**src/rtl/hello_message_streamer.sv**
```systemverilog
// Streams a constant message one character per beat over a valid/ready byte
// interface, with repeat count, inter-message gap and abort.
module hello_message_streamer #(
  parameter int DATA_WIDTH = 8,
  parameter int MSG_LEN = 13,
  parameter logic [MSG_LEN*DATA_WIDTH-1:0] MESSAGE = "Hello, World!",
  parameter int GAP_CYCLES = 4,
  parameter int REP_WIDTH = 8,
  localparam int IDX_W = (MSG_LEN > 1) ? $clog2(MSG_LEN) : 1
) (
  input  logic                  clk,
  input  logic                  rst_n,
  input  logic                  start,
  input  logic [REP_WIDTH-1:0]  repeat_count,
  input  logic                  abort,
  output logic [DATA_WIDTH-1:0] tx_data,
  output logic                  tx_valid,
  input  logic                  tx_ready,
  output logic                  tx_last,
  output logic [IDX_W-1:0]      char_index,
  output logic                  busy,
  output logic                  done,
  output logic [1:0]            state_dbg
);

  // Handshake: a beat transfers on a rising clk edge where tx_valid && tx_ready.
  // Once tx_valid is raised, tx_data/tx_last/char_index hold until that edge;
  // only abort or reset may withdraw a beat that has not transferred.

  localparam int GAP_W = (GAP_CYCLES > 1) ? $clog2(GAP_CYCLES) : 1;
  localparam logic [GAP_W-1:0] GAP_LAST = GAP_W'((GAP_CYCLES > 0) ? GAP_CYCLES - 1 : 0);
  localparam logic [REP_WIDTH-1:0] REP_ONE = REP_WIDTH'(1);
  localparam logic FIRST_IS_LAST = (MSG_LEN == 1);

  typedef enum logic [1:0] {
    IDLE = 2'd0,
    SEND = 2'd1,
    GAP  = 2'd2,
    DONE = 2'd3
  } state_t;

  state_t                 state;
  logic [1:0]             rst_sync;
  logic                   rst_int_n;
  logic [REP_WIDTH-1:0]   reps_left;
  logic [GAP_W-1:0]       gap_cnt;

  // First character sits in the most-significant slice, so shift it up to the top.
  function automatic logic [DATA_WIDTH-1:0] msg_char(input logic [IDX_W-1:0] idx);
    logic [MSG_LEN*DATA_WIDTH-1:0] shifted;
    shifted = MESSAGE << (int'(idx) * DATA_WIDTH);
    return shifted[MSG_LEN*DATA_WIDTH-1 -: DATA_WIDTH];
  endfunction

  // Reset asserts immediately and releases two clock edges after rst_n rises.
  always_ff @(posedge clk or negedge rst_n) begin
    if (!rst_n) begin
      rst_sync <= 2'b00;
    end else begin
      rst_sync <= {rst_sync[0], 1'b1};
    end
  end

  assign rst_int_n = rst_sync[1];
  assign state_dbg = state;

  always_ff @(posedge clk or negedge rst_int_n) begin
    if (!rst_int_n) begin
      state      <= IDLE;
      tx_data    <= '0;
      tx_valid   <= 1'b0;
      tx_last    <= 1'b0;
      char_index <= '0;
      busy       <= 1'b0;
      done       <= 1'b0;
      reps_left  <= '0;
      gap_cnt    <= '0;
    end else begin
      done <= 1'b0;
      if (abort && (state != IDLE)) begin
        // A beat handshaking in this same cycle has already transferred.
        state      <= IDLE;
        tx_data    <= '0;
        tx_valid   <= 1'b0;
        tx_last    <= 1'b0;
        char_index <= '0;
        busy       <= 1'b0;
        reps_left  <= '0;
        gap_cnt    <= '0;
      end else begin
        case (state)
          IDLE: begin
            if (start && !abort) begin
              state      <= SEND;
              reps_left  <= (repeat_count == '0) ? REP_ONE : repeat_count;
              char_index <= '0;
              tx_data    <= msg_char('0);
              tx_last    <= FIRST_IS_LAST;
              tx_valid   <= 1'b1;
              busy       <= 1'b1;
            end
          end

          SEND: begin
            if (tx_valid && tx_ready) begin
              if (!tx_last) begin
                char_index <= char_index + 1'b1;
                tx_data    <= msg_char(char_index + 1'b1);
                tx_last    <= ((char_index + 1'b1) == IDX_W'(MSG_LEN - 1));
              end else begin
                char_index <= '0;
                reps_left  <= reps_left - 1'b1;
                if (reps_left == REP_ONE) begin
                  state    <= DONE;
                  tx_valid <= 1'b0;
                  tx_data  <= '0;
                  tx_last  <= 1'b0;
                  done     <= 1'b1;
                end else if (GAP_CYCLES == 0) begin
                  tx_data <= msg_char('0);
                  tx_last <= FIRST_IS_LAST;
                end else begin
                  state    <= GAP;
                  tx_valid <= 1'b0;
                  tx_data  <= '0;
                  tx_last  <= 1'b0;
                  gap_cnt  <= '0;
                end
              end
            end
          end

          GAP: begin
            if (gap_cnt == GAP_LAST) begin
              state    <= SEND;
              gap_cnt  <= '0;
              tx_valid <= 1'b1;
              tx_data  <= msg_char('0);
              tx_last  <= FIRST_IS_LAST;
            end else begin
              gap_cnt <= gap_cnt + 1'b1;
            end
          end

          DONE: begin
            // done was raised on entry; busy drops together with it.
            state <= IDLE;
            busy  <= 1'b0;
          end

          default: begin
            state <= IDLE;
          end
        endcase
      end
    end
  end

endmodule

```
**config.mk**
```make
export PLATFORM = ihp-sg13g2
export DESIGN_NAME = hello_message_streamer
export DESIGN_NICKNAME = d
export VERILOG_FILES = /design/src/rtl/hello_message_streamer.sv
export SDC_FILE = /design/constraint.sdc
export NUM_CORES = 1
export LEC_CHECK = 0
export CAP_MARGIN = 5
export CELL_PAD_IN_SITES_DETAIL_PLACEMENT = 1
export CELL_PAD_IN_SITES_GLOBAL_PLACEMENT = 2
export CORE_UTILIZATION = 40
export DETAILED_ROUTE_END_ITERATION = 10
export DONT_BUFFER_PORTS = 1
export HOLD_SLACK_MARGIN = 0.05
export PLACE_DENSITY_LB_ADDON = 0.1
export SYNTH_ARGS = -nofsm -noshare
export SYNTH_HDL_FRONTEND = slang
export SYNTH_SLANG_ARGS = --single-unit
```
**constraint.sdc**
```tcl
create_clock -name clk -period 1.3 [get_ports clk]
set_clock_uncertainty 0.05 [all_clocks]
set_input_delay 0.13 -clock clk [delete_from_list [all_inputs] [get_ports clk]]
set_output_delay 0.13 -clock clk [all_outputs]
set_load 0.01 [all_outputs]
```
-- Word level (Yosys, flattened, before mapping)
Cells that the tools add are included.
- output and inout bits: 18
- input bits: 13
- bits in registers: 30
- mux-type cells: 49
- add/sub/neg operators: 3
- reduce and logical (&&, ||, !) cells: 18
- eq/ne operators: 11
- shift-type cells: 1
- operators with widths (cell ; count):
    103-bit by 7-bit << shifter with 104-bit output, first input constant ; 1
    8-bit 2-to-1 mux ; 10
    8-bit one-hot mux with 3 select lines ; 1
    2-bit 2-to-1 mux ; 10
    1-bit 2-to-1 mux ; 17
    4-bit 2-to-1 mux ; 4
    8-bit one-hot mux with 2 select lines ; 1
    4-bit AND reduction ; 4
    3-bit != test, second input constant ; 5
    3-bit nonzero test ; 3
    8-bit by 1-bit equality test with 1-bit output, second input constant ; 1
    8-bit logical NOT ; 1
    2-bit one-hot mux with 4 select lines ; 1
    4-bit one-hot mux with 2 select lines ; 1
    8-bit by 1-bit subtractor with 8-bit output, second input constant ; 1
    2-bit equality test, second input constant ; 3
    1-bit one-hot mux with 3 select lines ; 2
    5-bit AND reduction ; 1
    4-bit by 1-bit adder with 4-bit output, second input constant ; 1
    4-bit equality test, second input constant ; 1
    2-bit one-hot mux with 2 select lines ; 1
    4-bit nonzero test ; 1
    1-bit logical AND ; 3
    3-bit AND reduction ; 1
    7 further kinds ; 7

-- Depth between registers and ports, before layout
Gate-level depths: netlist of run 1.
- depth in word-level cells: 6
- depth in mapped cells: 8

-- Least setup slack after synthesis of run 1
No wires, ideal clock.
- kind: register -> register
- from: register state[0] (netlist: state_dbg[0])
- to: register reps_left[5]
- setup slack: 0.267 ns
- buffers on the path: 1
- arrival time: 0.855 ns
- clock period less this slack: 1.033 ns
- cell stages (with the launch flop): 7
- cells stage by stage: dfrbpq_1 -> buf_16 -> nor2b_2 -> nand2_2 -> nor2b_2 -> a22oi_1 -> o21ai_1
- word-level cells in the longest chain between the ends: 4
- elaborated cells between the ends (all ways): 11
- RTL lines (item ; line ; text):
    start: declaration ; 42 ; state_t state;
    start signal: assignment ; 69 ; state <= IDLE;
    start signal: assignment ; 82 ; state <= IDLE;
    start signal: assignment ; 94 ; state <= SEND;
    2-bit nonzero test ; 80 ; if (abort && (state != IDLE)) begin
    1-bit logical AND ; 80 ;
    3-bit != test (no source line) or 3-bit nonzero test (tied branches) ; -- ;
    4-bit AND reduction (no source line) ; -- ;
    end signal: assignment ; 95 ; reps_left <= (repeat_count == '0) ? REP_ONE : repeat_count;
    end signal: assignment ; 112 ; reps_left <= reps_left - 1'b1;
    end: declaration ; 45 ; logic [REP_WIDTH-1:0] reps_left;
Parallel ways exist; a longest one is shown, timed or not.
A chain may end at the register's enable or synchronous reset.

-- Worst setup path in the final report of run 1
- from: register state[1] (netlist: state_dbg[1])
- to: register reps_left[7]
Same word-level chain as after synthesis.

==> results of run 1 <==
## state kept, by name, summed over array words and instances, names as in the netlist
| name | flops |
|---|---|
| tx_data | 7 |
| state_dbg | 2 |
| tx_valid | 1 |
| reps_left | 8 |
| busy | 1 |
| rst_sync | 2 |
| tx_last | 1 |
| done | 1 |
| gap_cnt | 2 |
| char_index | 4 |
## repair_timing
action                     in CTS  in global routing
setup endpoints to repair       0                  4
resized for setup               0                  1
setup buffers                   0                  0
hold buffers                   10                  0
hold endpoints to repair       14                  0
## critical path: stages, from the launching register on
cell and delay, ns:
sg13g2_dfrbpq_1 0.29, sg13g2_buf_2 0.17, sg13g2_nand2_1 0.06, sg13g2_nand3_1 0.06, sg13g2_o21ai_1 0.10, sg13g2_buf_1 0.14, sg13g2_o21ai_1 0.12, sg13g2_o21ai_1 0.07
## cells by family after synthesis
kind of cell | after synthesis | synth area share
other cells | 2 | 0.00464
flops | 29 | 0.454
mux | 6 | 0.0354
compound gates | 63 | 0.191
buf+inv | 22 | 0.0846
simple gates | 80 | 0.230
## metrics by stage
| stage | utilization | worst slack [ns] |
|---|---|---|
| 2_1_floorplan | - | 0.267 |
| 3_3_place_gp | 0.403 | 0.123 |
| 3_5_place_dp | 0.403 | 0.0893 |
| 4_1_cts | 0.444 | 0.0784 |
| 5_1_grt | 0.444 | 0.0129 |
| 6_report | 0.444 | 0.124 |
## cell usage after synthesis (2+ instances only)
| master | number | area, µm² |
|---|---|---|
| sg13g2_a22oi_1 | 7 | 75.9 |
| sg13g2_mux2_1 | 5 | 90.7 |
| sg13g2_nor3_1 | 4 | 36.3 |
| sg13g2_dfrbpq_1 | 29 | 1420 |
| sg13g2_nor2_1 | 28 | 203 |
| sg13g2_a21oi_1 | 18 | 163 |
| sg13g2_nand3_1 | 9 | 81.6 |
| sg13g2_nor2_2 | 2 | 21.8 |
| sg13g2_and2_1 | 4 | 36.3 |
| sg13g2_inv_1 | 10 | 54.4 |
| sg13g2_nor3_2 | 2 | 32.7 |
| sg13g2_nor4_1 | 3 | 32.7 |
| sg13g2_nor2b_2 | 2 | 25.4 |
| sg13g2_buf_1 | 3 | 21.8 |
| sg13g2_o21ai_1 | 35 | 318 |
| sg13g2_nand3b_1 | 2 | 25.4 |
| sg13g2_buf_4 | 4 | 58.1 |
| sg13g2_buf_16 | 2 | 90.7 |
| sg13g2_nand2_1 | 10 | 72.6 |
| sg13g2_nand2b_1 | 7 | 63.5 |
## layout make-up
| cell class | instances | area [µm²] |
|---|---|---|
| Clock inverter | 3 | 16.3 |
| Multi-Input combinational cell | 149 | 1430 |
| Clock buffer | 9 | 131 |
| Timing Repair Buffer | 31 | 319 |
| Sequential cell | 29 | 1420 |
| Inverter | 11 | 61.7 |
| Tie cell | 2 | 14.5 |
| Fill cell | 550 | 4240 |
## power groups by stage
stage | sequential, W | clock, W | combinational [W]
final | 0.00139 | 0.000482 | 0.000308
after floorplan | 0.00139 | 0 | 0.000240
after CTS | 0.00140 | 0.000500 | 0.000310
after global placement | 0.00140 | 0 | 0.000278
after global routing | 0.00141 | 0.000537 | 0.000347
after detailed placement | 0.00141 | 0 | 0.000286
## layer usage
layer,up-vias,track usage
Metal3,26,0.0872
Metal4,0,0
Metal5,-,0
Metal1,787,-
Metal2,731,0.165
## layout by cell type, fill, tap and decap left out, types with 3 or more instances in the layout
cell / n
sg13g2_o21ai_1: 35
sg13g2_dfrbpq_1: 29
sg13g2_nor2_1: 28
sg13g2_buf_1: 19
sg13g2_a21oi_1: 18
sg13g2_inv_1: 13
sg13g2_nand2_1: 10
sg13g2_dlygate4sd3_1: 10
sg13g2_nand3_1: 9
sg13g2_buf_4: 9
sg13g2_nand2b_1: 7
sg13g2_a22oi_1: 7
sg13g2_mux2_1: 5
sg13g2_nor3_1: 4
sg13g2_and2_1: 4
sg13g2_nor4_1: 3
## worst paths after layout
check / to / slack (ns) / cells after the start
max: reps_left[7] / 0.12 / 7
max in group asynchronous: tx_data[6] / 0.49 / 1
min in group asynchronous: rst_sync[1] / 0.36 / 1
min reg2reg: rst_sync[1] / 0.15 / 0
max reg2reg: reps_left[7] / 0.12 / 7
min: busy / 0.10 / 3
==> results by stage, run 1 <==
Synth:
- The number of distinct library cells after synthesis is 36.
- The net count after synthesis is 215.
- The number of warnings issued by yosys is 1.
- The combined area of all synthesized cells is roughly 3100 µm².
- In this run, synthesis produced a sequential element count of 29.
- The average cell area after synthesis is roughly 15 µm².
- The most frequently used flop master after synthesis is sg13g2_dfrbpq_1.
- The fraction of the yosys area taken by sequential cells is 0.454.
- The cell count after synthesis is 202.

Global routing:
- The number of global-route vias before repair was ~1600.
- The total overflow left after global routing is 0.
- Across every metal layer, demand over resource in global routing totals 0.0604.
- Entering global routing, the biggest net connects 9 pins.
- The first global-routing pass estimated roughly 10000 µm of wire.
- The initial antenna violation count came to 0.

Cells and area:
- With fillers left out, the area of the finished cells amounts to ~3400 µm².
- The number of cells in the finished layout apart from fillers is between 200 and 250.
- After the last flow step, the layout net total stands at ~250.
- In the final layout, the share of cells above drive strength 1 is 0.0940.
- The area growth from synthesis to layout is 8.41%.
- 0 antenna diodes ended up in the layout.

Place:
- The number of placed instances, taps included, is 212.
- In this run the cell area measured after placement is between 3000 and 4000 µm².
- The global placement routability congestion is ~0.49.
- Port buffering added 0 buffers.
- The sum of net half-perimeters after detailed placement is approximately 4800 µm.

Power:
- The analysis attributes to net switching a power of 0.000478 W.
- The share of total power dissipated in the clock network is 0.221.
- The total power per unit cell area is between 600 and 700 nW/µm².
- The sequential fraction of design power is 0.638.
- The internal power consumption is between 0.0015 and 0.002 W.
- The total power after layout is around 0.0022 W.
- The peak supply drop is between 2000 and 3000 µV.
- The leakage power is between 200 and 300 nW.
- The switching share of power is 0.219.
- Of the total power, combinational logic draws 0.141.

Clock tree:
- The latest clock arrival within the worst-skew pair is approximately 0.22 ns.
- Counting along the longest clock path gives a buffer depth of 2.
- The sink count of the clock tree is 29.
- The number of H-tree levels is 3.
- Buffers inserted during clock tree synthesis total 9.
- The CTS tree is done.
- The tree is rooted in a sg13g2_buf_4.
- The clock-pin slew of the registers on the worst-case setup and hold paths is around 0.04 ns.

STA:
- The max-fanout violation count was 0.
- For the pin with the worst max-slew slack, the measured transition is roughly 0.25 ns.
- The max-slew violation count is 0.
- Derived from the worst setup path, the maximum achievable clock frequency is around 850 MHz.
- The relative slew slack is 0.901.
- The final setup violation count is 0.
- The post-route worst hold slack is about 0.10 ns.
- For the final routed database, the setup TNS stands at 0 ns.
- In the finished design, the share of the clock period the worst path needs comes to 0.905.
- Setup repair after global routing left no endpoint under its margin.
- The hold violation total from the final report is 0.
- The shortest period the worst path allows is ~1.2 ns.

Routing:
- The DRC marker count from the first detailed-route iteration is 106.
- The amount of wire on Metal3 after detailed routing is around 2700 µm.
- The post-detailed-route DRC marker count is 0.
- Summed over all nets, wire length on Metal4 after detailed routing comes to 205 µm.
- The first TritonRoute pass finished after 4 iterations.
- The highest metal layer with signal wires is Metal4.
- In this run the remaining antenna-violating nets after routing total 0.
- In the final routing, the length of wire on Metal2 measures roughly 3500 µm.
- The final route contains about 1500 vias.
- After detailed routing, the average wire length per cell comes to about 28 µm.
- The average via count per standard cell is 6.60.
- Summed over all layers, the routed wires come to between 6000 and 7000 µm.

Floorplanning:
- The floorplan has 23 rows.
- The design received a total of 0 well taps at floorplan.
- The die outline height is 123 µm.
- The die covers 15200 µm².
- The core region is ~7600 µm².
- The initial cell density of the core is 0.410.
- The horizontal die dimension is 123 µm.
- 31 I/O pins were placed.

Min path:
- The startpoint of the tightest hold check path is abort.
- The worst hold path belongs to the class in2reg.

Status:
- The flow ran to the end, and the final reports show no timing, DRC or antenna violations.

Worst setup path:
- The critical-path maximum fanout is 8.
- The start point of the critical path is state_dbg[1].
- The type of origin of the critical path is a flip-flop.
- The data arrival time of the worst path is roughly 1.2 ns.
- The category of the critical setup timing path is reg2reg.
- The kind of capture point of the worst setup path is a flip-flop.
- The critical path required time is 1.35 ns.
- The startpoint of the worst-slack reg-to-reg timing path is state_dbg[1].

Run:
- The number of max-cap violations is 0.
(Power assumes the default switching activity.)
==> run 2: changes to the inputs <==
--- a/config.mk
+++ b/config.mk
@@ -8,7 +8,7 @@
 export CAP_MARGIN = 5
 export CELL_PAD_IN_SITES_DETAIL_PLACEMENT = 1
 export CELL_PAD_IN_SITES_GLOBAL_PLACEMENT = 2
-export CORE_UTILIZATION = 40
+export CORE_UTILIZATION = 43
 export DETAILED_ROUTE_END_ITERATION = 10
 export DONT_BUFFER_PORTS = 1
 export HOLD_SLACK_MARGIN = 0.05
==> constraint.sdc (replaced) <==
create_clock -name clk -period 1.4 [get_ports clk]
set_clock_uncertainty 0.05 [all_clocks]
set_input_delay 0.14 -clock clk [delete_from_list [all_inputs] [get_ports clk]]
set_output_delay 0.14 -clock clk [all_outputs]
set_load 0.01 [all_outputs]
==> results by stage, run 2 (synthesis gave the netlist of run 1 again) <==
Global routing:
- The first-pass GRT wire length is 10300 µm (-0.62%).
- The most utilized layer in the global route result is Metal2.
- The Metal4 global-route usage is 0.000330 (+0.000330).
- The fraction of Metal2 tracks used by global routing was 0.179 (+0.0148).
- The remaining global-route overflow was 0 (unchanged).
- The initial antenna violation count is 0 (unchanged).
- The largest net degree at the start of global routing was 10 (+1).
- The all-layer global routing usage is 0.0657 (+0.00530).
- The Metal3 capacity usage during global routing came to 0.0935 (+0.00630).
- The number of global-route vias before repair is 1610 (unchanged).

STA:
- Setup repair after global routing left no endpoint under its margin.
- The slew of the pin with the lowest slew margin was 0.244 ns (-0.00419 ns).
- The post-route worst hold slack came to 0.0601 ns (-0.0442 ns).
- The max-slew violation count was 0 (unchanged).
- The post-route fraction of the period consumed by the critical path is 0.860 (-0.0451).
- The setup total negative slack came to 0 ns (unchanged).
- The shortest period the worst path allows came to 1.20 ns (+0.0273 ns).
- The final setup violation count is 0 (unchanged).
- The max-fanout violation count is 0 (unchanged).
- The hold violation total from the final report was 0 (unchanged).
- The relative slew slack is 0.903 (+0.00167).
- The maximum clock frequency is 831 MHz (-2.3%).

Floorplanning:
- The die outline area came to 14500 µm² (-5.0%).
- The number of well taps came to 0 (unchanged).
- The core area is 7070 µm² (-7.5%).
- The initial cell density of the core was 0.443 (+0.0332).
- The die outline height came to 120 µm (-2.5%).
- The top-level I/O count is 31 (unchanged).
- The cell row count is 22 (-4.3%).
- The horizontal die dimension is 120 µm (-2.5%).

Cells and area:
- Counting flops per register, the top entry is reps_left.
- The cell area after layout is 3400 µm² (+0.16%).
- The number of diodes added for antenna fixing was 0 (unchanged).
- The share of layout cells above drive strength 1 is 0.0894 (-0.00466).
- The count of filler cells inserted in the layout is 494 (-10%).
- The flip-flop count of the largest register, all copies and words added is 8 (unchanged).
- The most common library cell in the layout ignoring fill and taps is sg13g2_o21ai_1.
- The area growth from synthesis to layout is 8.58%.
- The utilization after layout came to 0.481 (+0.0367).
- In the layout the commonest cells are sg13g2_o21ai_1 (35), sg13g2_dfrbpq_1 (29), sg13g2_nor2_1 (28).
- The largest registers in the layout are reps_left: 8 flops, tx_data: 7 flops, char_index: 4 flops.
- The count of nets after finishing is 247 (+0.41%).

Place:
- The count of input and output buffers is 0 (unchanged).
- The standard cell area after detailed placement is 3090 µm² (+0.24%).
- The global placement routability congestion came to 0.480 (-2.0%).
- The sum of net half-perimeters after detailed placement is 4910 µm (+2.6%).

Clock tree:
- The CTS tree is done.
- The sink count of the clock tree was 29 (unchanged).
- The number of buffers on the longest clock path is 2 (unchanged).
- The latest clock arrival within the worst-skew pair was 0.22 ns (about the same).
- The TritonCTS buffer count is 9 (unchanged).
- The root buffer cell is sg13g2_buf_4.
- The count of buffers added by post-CTS timing repair for setup is 0 (unchanged).
- The clock-pin slew of the registers on the worst-case setup and hold paths came to 0.04 ns (about the same).
- The number of H-tree levels is 3 (unchanged).
- The total of cells resized after clock tree synthesis is 0 (unchanged).

Worst setup path:
- The type of origin of the critical path is a flip-flop.
- The kind of capture point of the worst setup path is a flip-flop.
- The critical-path maximum fanout was 7 (-1).
- The category of the critical setup timing path is reg2reg.
- The data arrival time of the worst path is 1.25 ns (+0.03 ns).
- The critical path required time was 1.44 ns (+0.09 ns).

Routing:
- The post-detailed-route DRC marker count is 0 (unchanged).
- The first-pass iteration count of the detailed router was 4 (unchanged).
- The detail-routed net length per standard cell came to 27.8 µm (+0.67%).
- The routed wire length was 6530 µm (+1.1%).
- The total via count after detailed routing is 1517 (-1.7%).
- The remaining antenna violation count after routing came to 0 (unchanged).
- The average via count per standard cell is 6.46 (-2.2%).
- The DRC marker count from the first detailed-route iteration is 39 (-63%).

Run:
- The number of max-cap violations is 0 (unchanged).

Min path:
- The class of the most critical hold timing path is in2reg.

Power:
- The total power per unit cell area was 599 nW/µm² (-7.0%).
- The peak supply drop was 2720 µV (-7.0%).
- The leakage power is 222 nW (-13%).

Status:
- The run finished with clean final reports.
==> run 2: worst max-delay path, stage by stage, from the launching register on <==
cell             delay (ns)
sg13g2_dfrbpq_1        0.24
sg13g2_buf_1           0.14
sg13g2_nor2_1          0.14
sg13g2_a21oi_2         0.08
sg13g2_a21o_1          0.22
sg13g2_buf_1           0.13
sg13g2_o21ai_1         0.08
==> run 2: layer usage <==
metal	share of wire	vias to the layer above	routed length (µm)
Metal2	0.60	707	3890
Metal3	0.39	18	2570
Metal4	0.011	0	70
Metal5	0	-	0
Metal1	-	792	-
==> run 2: what timing repair did <==
item,4_1_cts,5_1_grt
hold buffers,10,0
hold endpoints to repair,12,0
endpoints found under the setup margin,0,0
==> run 2: per-stage QoR <==
stage | total power [W] | worst slack (ns) | std cells
2_1_floorplan | 0.00152 | 0.367 | 202
3_3_place_gp | 0.00156 | 0.234 | 213
3_5_place_dp | 0.00158 | 0.197 | 213
4_1_cts | 0.00205 | 0.180 | 235
5_1_grt | 0.00213 | 0.0799 | 235
6_report | 0.00204 | 0.197 | 235
==> run 2: power by group <==
group          internal (W)  total (W)  switching [W]
Combinational      0.000116   0.000283       0.000167
Clock              0.000241   0.000457       0.000216
Sequential          0.00123    0.00130      0.0000681
Total               0.00159    0.00204       0.000451
==> run 2: layout make-up <==
type                       count  area, µm²  share of cell area
tie                            2       14.5             0.00427
clock inverter                 3       16.3             0.00481
timing repair buffer          32        325              0.0956
sequential                    29       1420               0.418
clock buffer                   9        131              0.0384
multi-input combinational    149       1430               0.421
inverter                      11       61.7              0.0182
==> run 2: path summary, 6_finish.rpt <==
| kind | slack, ns | endpoint | cells past startpoint | from |
|---|---|---|---|---|
| worst max-delay path | 0.20 | tx_data[5] | 6 | state_dbg[1] |
| worst min register to register | 0.14 | rst_sync[1] | 0 | rst_sync[0] |
| max in group asynchronous | 0.64 | tx_data[3] | 1 | rst_sync[1] |
| worst min-delay path | 0.06 | gap_cnt[1] | 3 | abort |
| min in group asynchronous | 0.34 | reps_left[1] | 0 | rst_sync[1] |
| worst max register to register | 0.20 | tx_data[5] | 6 | state_dbg[1] |
==> run 3: changes to the inputs <==
--- a/config.mk
+++ b/config.mk
@@ -7,8 +7,9 @@
 export LEC_CHECK = 0
 export CAP_MARGIN = 5
 export CELL_PAD_IN_SITES_DETAIL_PLACEMENT = 1
-export CELL_PAD_IN_SITES_GLOBAL_PLACEMENT = 2
-export CORE_UTILIZATION = 43
+export CELL_PAD_IN_SITES_GLOBAL_PLACEMENT = 1
+export CORE_ASPECT_RATIO = 1.5
+export CORE_UTILIZATION = 53
 export DETAILED_ROUTE_END_ITERATION = 10
 export DONT_BUFFER_PORTS = 1
 export HOLD_SLACK_MARGIN = 0.05
==> results by stage, run 3 (synthesis gave the netlist of run 1 again) <==
Min path:
- The tightest min-delay check is of the in2reg type.

STA:
- The max-fanout violation count is 0 (unchanged).
- The slew of the pin with the lowest slew margin was 0.247 ns (+0.00326 ns).
- The relative slew slack was 0.901 (-0.00130).
- The max-slew violation count is 0 (unchanged).
- The shortest period the worst path allows is 1.31 ns (+0.103 ns).
- The post-route worst hold slack is 0.0673 ns (+0.00714 ns).
- The final setup violation count came to 0 (unchanged).
- Setup repair after global routing left no endpoint under its margin.
- The maximum clock frequency is 765 MHz (-7.9%).
- The setup total negative slack came to 0 ns (unchanged).
- The post-route fraction of the period consumed by the critical path is 0.933 (+0.0738).
- The hold violation total from the final report is 0 (unchanged).

Routing:
- The total via count after detailed routing is 1588 (+4.7%).
- The detail-routed net length per standard cell is 28.9 µm (+4.1%).
- The post-route Metal2 wirelength is 4150 µm (+6.6%).
- The amount of wire on Metal3 after detailed routing is 2310 µm (-9.9%).
- The average via count per standard cell is 6.82 (+5.6%).
- The routed wire length is 6730 µm (+3.2%).
- The remaining antenna violation count after routing is 0 (unchanged).
- The amount of wire on Metal4 after detailed routing was 234 µm (+230%).
- The DRC marker count from the first detailed-route iteration was 75 (+92%).
- The first-pass iteration count of the detailed router is 4 (unchanged).
- The post-detailed-route DRC marker count came to 0 (unchanged).

Global routing:
- The largest net degree at the start of global routing is 9 (-1).
- The number of global-route vias before repair is 1623 (+0.81%).
- The first-pass GRT wire length is 10800 µm (+4.7%).
- The all-layer global routing usage is 0.0818 (+0.0161).
- The initial antenna violation count is 0 (unchanged).
- The remaining global-route overflow was 0 (unchanged).

Clock tree:
- The clock-pin slew of the registers on the worst-case setup and hold paths came to 0.04 ns (about the same).
- TritonCTS built the clock tree.
- The count of buffers added by post-CTS timing repair for setup was 0 (unchanged).
- The TritonCTS buffer count is 9 (unchanged).
- The sink count of the clock tree is 29 (unchanged).
- The number of buffers on the longest clock path is 2 (unchanged).
- The root buffer cell chosen for the clock tree is sg13g2_buf_4.
- The number of H-tree levels is 3 (unchanged).
- The latest clock arrival within the worst-skew pair is 0.23 ns (about the same).

Place:
- The global placement routability congestion is 0.474 (-1.3%).
- The sum of net half-perimeters after detailed placement was 5050 µm (+2.8%).
- The count of placed standard cells including taps is 211 (-0.94%).
- The count of input and output buffers was 0 (unchanged).

Cells and area:
- The library cells used most frequently in the layout, excluding fill and tap cells, are sg13g2_o21ai_1 (35), sg13g2_dfrbpq_1 (29), sg13g2_nor2_1 (28).
- The share of layout cells above drive strength 1 is 0.0901 (+0.000767).
- The number of diodes added for antenna fixing is 0 (unchanged).
- In the final layout, the registers with the most flip-flops are reps_left: 8 flops, tx_data: 7 flops, char_index: 4 flops.
- Counting flops per register, the top entry is reps_left.
- The count of filler cells inserted in the layout was 390 (-21%).
- The synthesis-to-finish area growth is 8.12%.
- The flip-flop count of the largest register, all copies and words added is 8 (unchanged).
- The storage element area was 1420 µm² (unchanged).
- The footprint of the multi-input gates is 1430 µm² (unchanged).
- The number of cells in the finished layout apart from fillers is 233 (-0.85%).
- The count of nets after finishing is 245 (-0.81%).
- Leaving out fill and tap cells, the most frequent cell in the layout is sg13g2_o21ai_1.

Floorplanning:
- The top-level I/O count is 31 (unchanged).
- The core area is 5660 µm² (-20%).
- The die outline height is 129 µm (+7.3%).
- The die outline area is 12600 µm² (-13%).
- The cell row count is 24 (+9.1%).
- The initial cell density of the core was 0.553 (+0.110).
- The number of well taps came to 0 (unchanged).
- The horizontal die dimension is 97.7 µm (-19%).

Status:
- The run finished with clean final reports.

Worst setup path:
- The worst setup path is launched from a flip-flop.
- The critical path required time is 1.45 ns (about the same).
- The largest stage delay on the critical path came to 0.28 ns (+0.04 ns).
- The critical-path maximum fanout is 8 (+1).
- The kind of capture point of the worst setup path is a flip-flop.
- On the critical path, the stage with the largest delay is an instance of sg13g2_dfrbpq_1.
- Walking the worst path, the cells encountered are buf_1 -> a21oi_1 -> o21ai_1 -> buf_2 -> buf_1 -> o21ai_1.
- The data arrival time of the worst path is 1.35 ns (+0.10 ns).
- The critical path is of the reg2reg type.

Power:
- The peak supply drop is 3130 µV (+15%).
- The internal power consumption is 0.00158 W (about the same).
- The power spent charging and discharging nets came to 0.000449 W (-0.41%).
- The switching share of power came to 0.221 (-0.000539).
- The share of total power in combinational logic is 0.137 (-0.002).
- The sequential fraction of design power came to 0.643 (+0.006).
- The clock network fraction of total power is 0.220 (-0.005).
- The total power per unit cell area was 601 nW/µm² (+0.26%).
- The leakage power is 135 nW (-39%).

Run:
- The number of max-cap violations is 0 (unchanged).
[run 3: layer usage]
| layer | vias to the layer above | share of wire | global-route usage |
|---|---|---|---|
| Metal5 | - | 0.0055 | 0 |
| Metal2 | 746 | 0.62 | 0.247 |
| Metal1 | 790 | - | - |
| Metal3 | 47 | 0.34 | 0.0963 |
| Metal4 | 5 | 0.035 | 0.00641 |
[run 3: metrics by stage]
step	worst slack (ns)	area, µm²	utilization	power, W
global placement	0.119	3070	0.543	0.00155
global route	0.00140	3380	0.598	0.00213
floorplan	0.367	3130	-	0.00152
finish	0.0932	3380	0.598	0.00203
detailed placement	0.0871	3070	0.543	0.00157
CTS	0.0688	3380	0.597	0.00204
[run 3: timing repair]
action,in CTS,in global routing
hold buffers,10,0
setup endpoints to repair,0,5
gates resized for setup,0,1
endpoints found under the hold margin,13,0
[run 3: critical path: cells and delay by family (launching register included)]
family,cells,cell delay (ns)
flops,1,0.28
buf+inv,3,0.47
compound gates,3,0.38
[run 3: cell type report]
class / count / share of cell area
flip-flops and latches: 29 / 0.420
tie cells: 2 / 0.00429
inverters: 11 / 0.0182
multi-input cells: 149 / 0.423
clock buffers: 9 / 0.0386
clock inverters: 3 / 0.00483
repair buffers: 30 / 0.0917
[run 3: power groups by stage]
stage | combinational [W] | sequential, W | clock, W
floorplan | 0.000223 | 0.00129 | 0
global placement | 0.000239 | 0.00132 | 0
detailed placement | 0.000251 | 0.00132 | 0
CTS | 0.000273 | 0.00131 | 0.000460
global route | 0.000312 | 0.00132 | 0.000500
finish | 0.000279 | 0.00131 | 0.000447
[run 3: path summary, 6_finish.rpt]
| kind | depth (start not counted) | slack [ns] | startpoint | endpoint |
|---|---|---|---|---|
| worst max register to register | 6 | 0.09 | state_dbg[1] | reps_left[3] |
| worst min-delay path | 2 | 0.07 | start | state_dbg[0] |
| worst min register to register | 0 | 0.15 | rst_sync[0] | rst_sync[1] |
| max in group asynchronous | 1 | 0.59 | rst_sync[1] | state_dbg[1] |
| min in group asynchronous | 1 | 0.37 | rst_n | rst_sync[0] |
| worst max-delay path | 6 | 0.09 | state_dbg[1] | reps_left[3] |
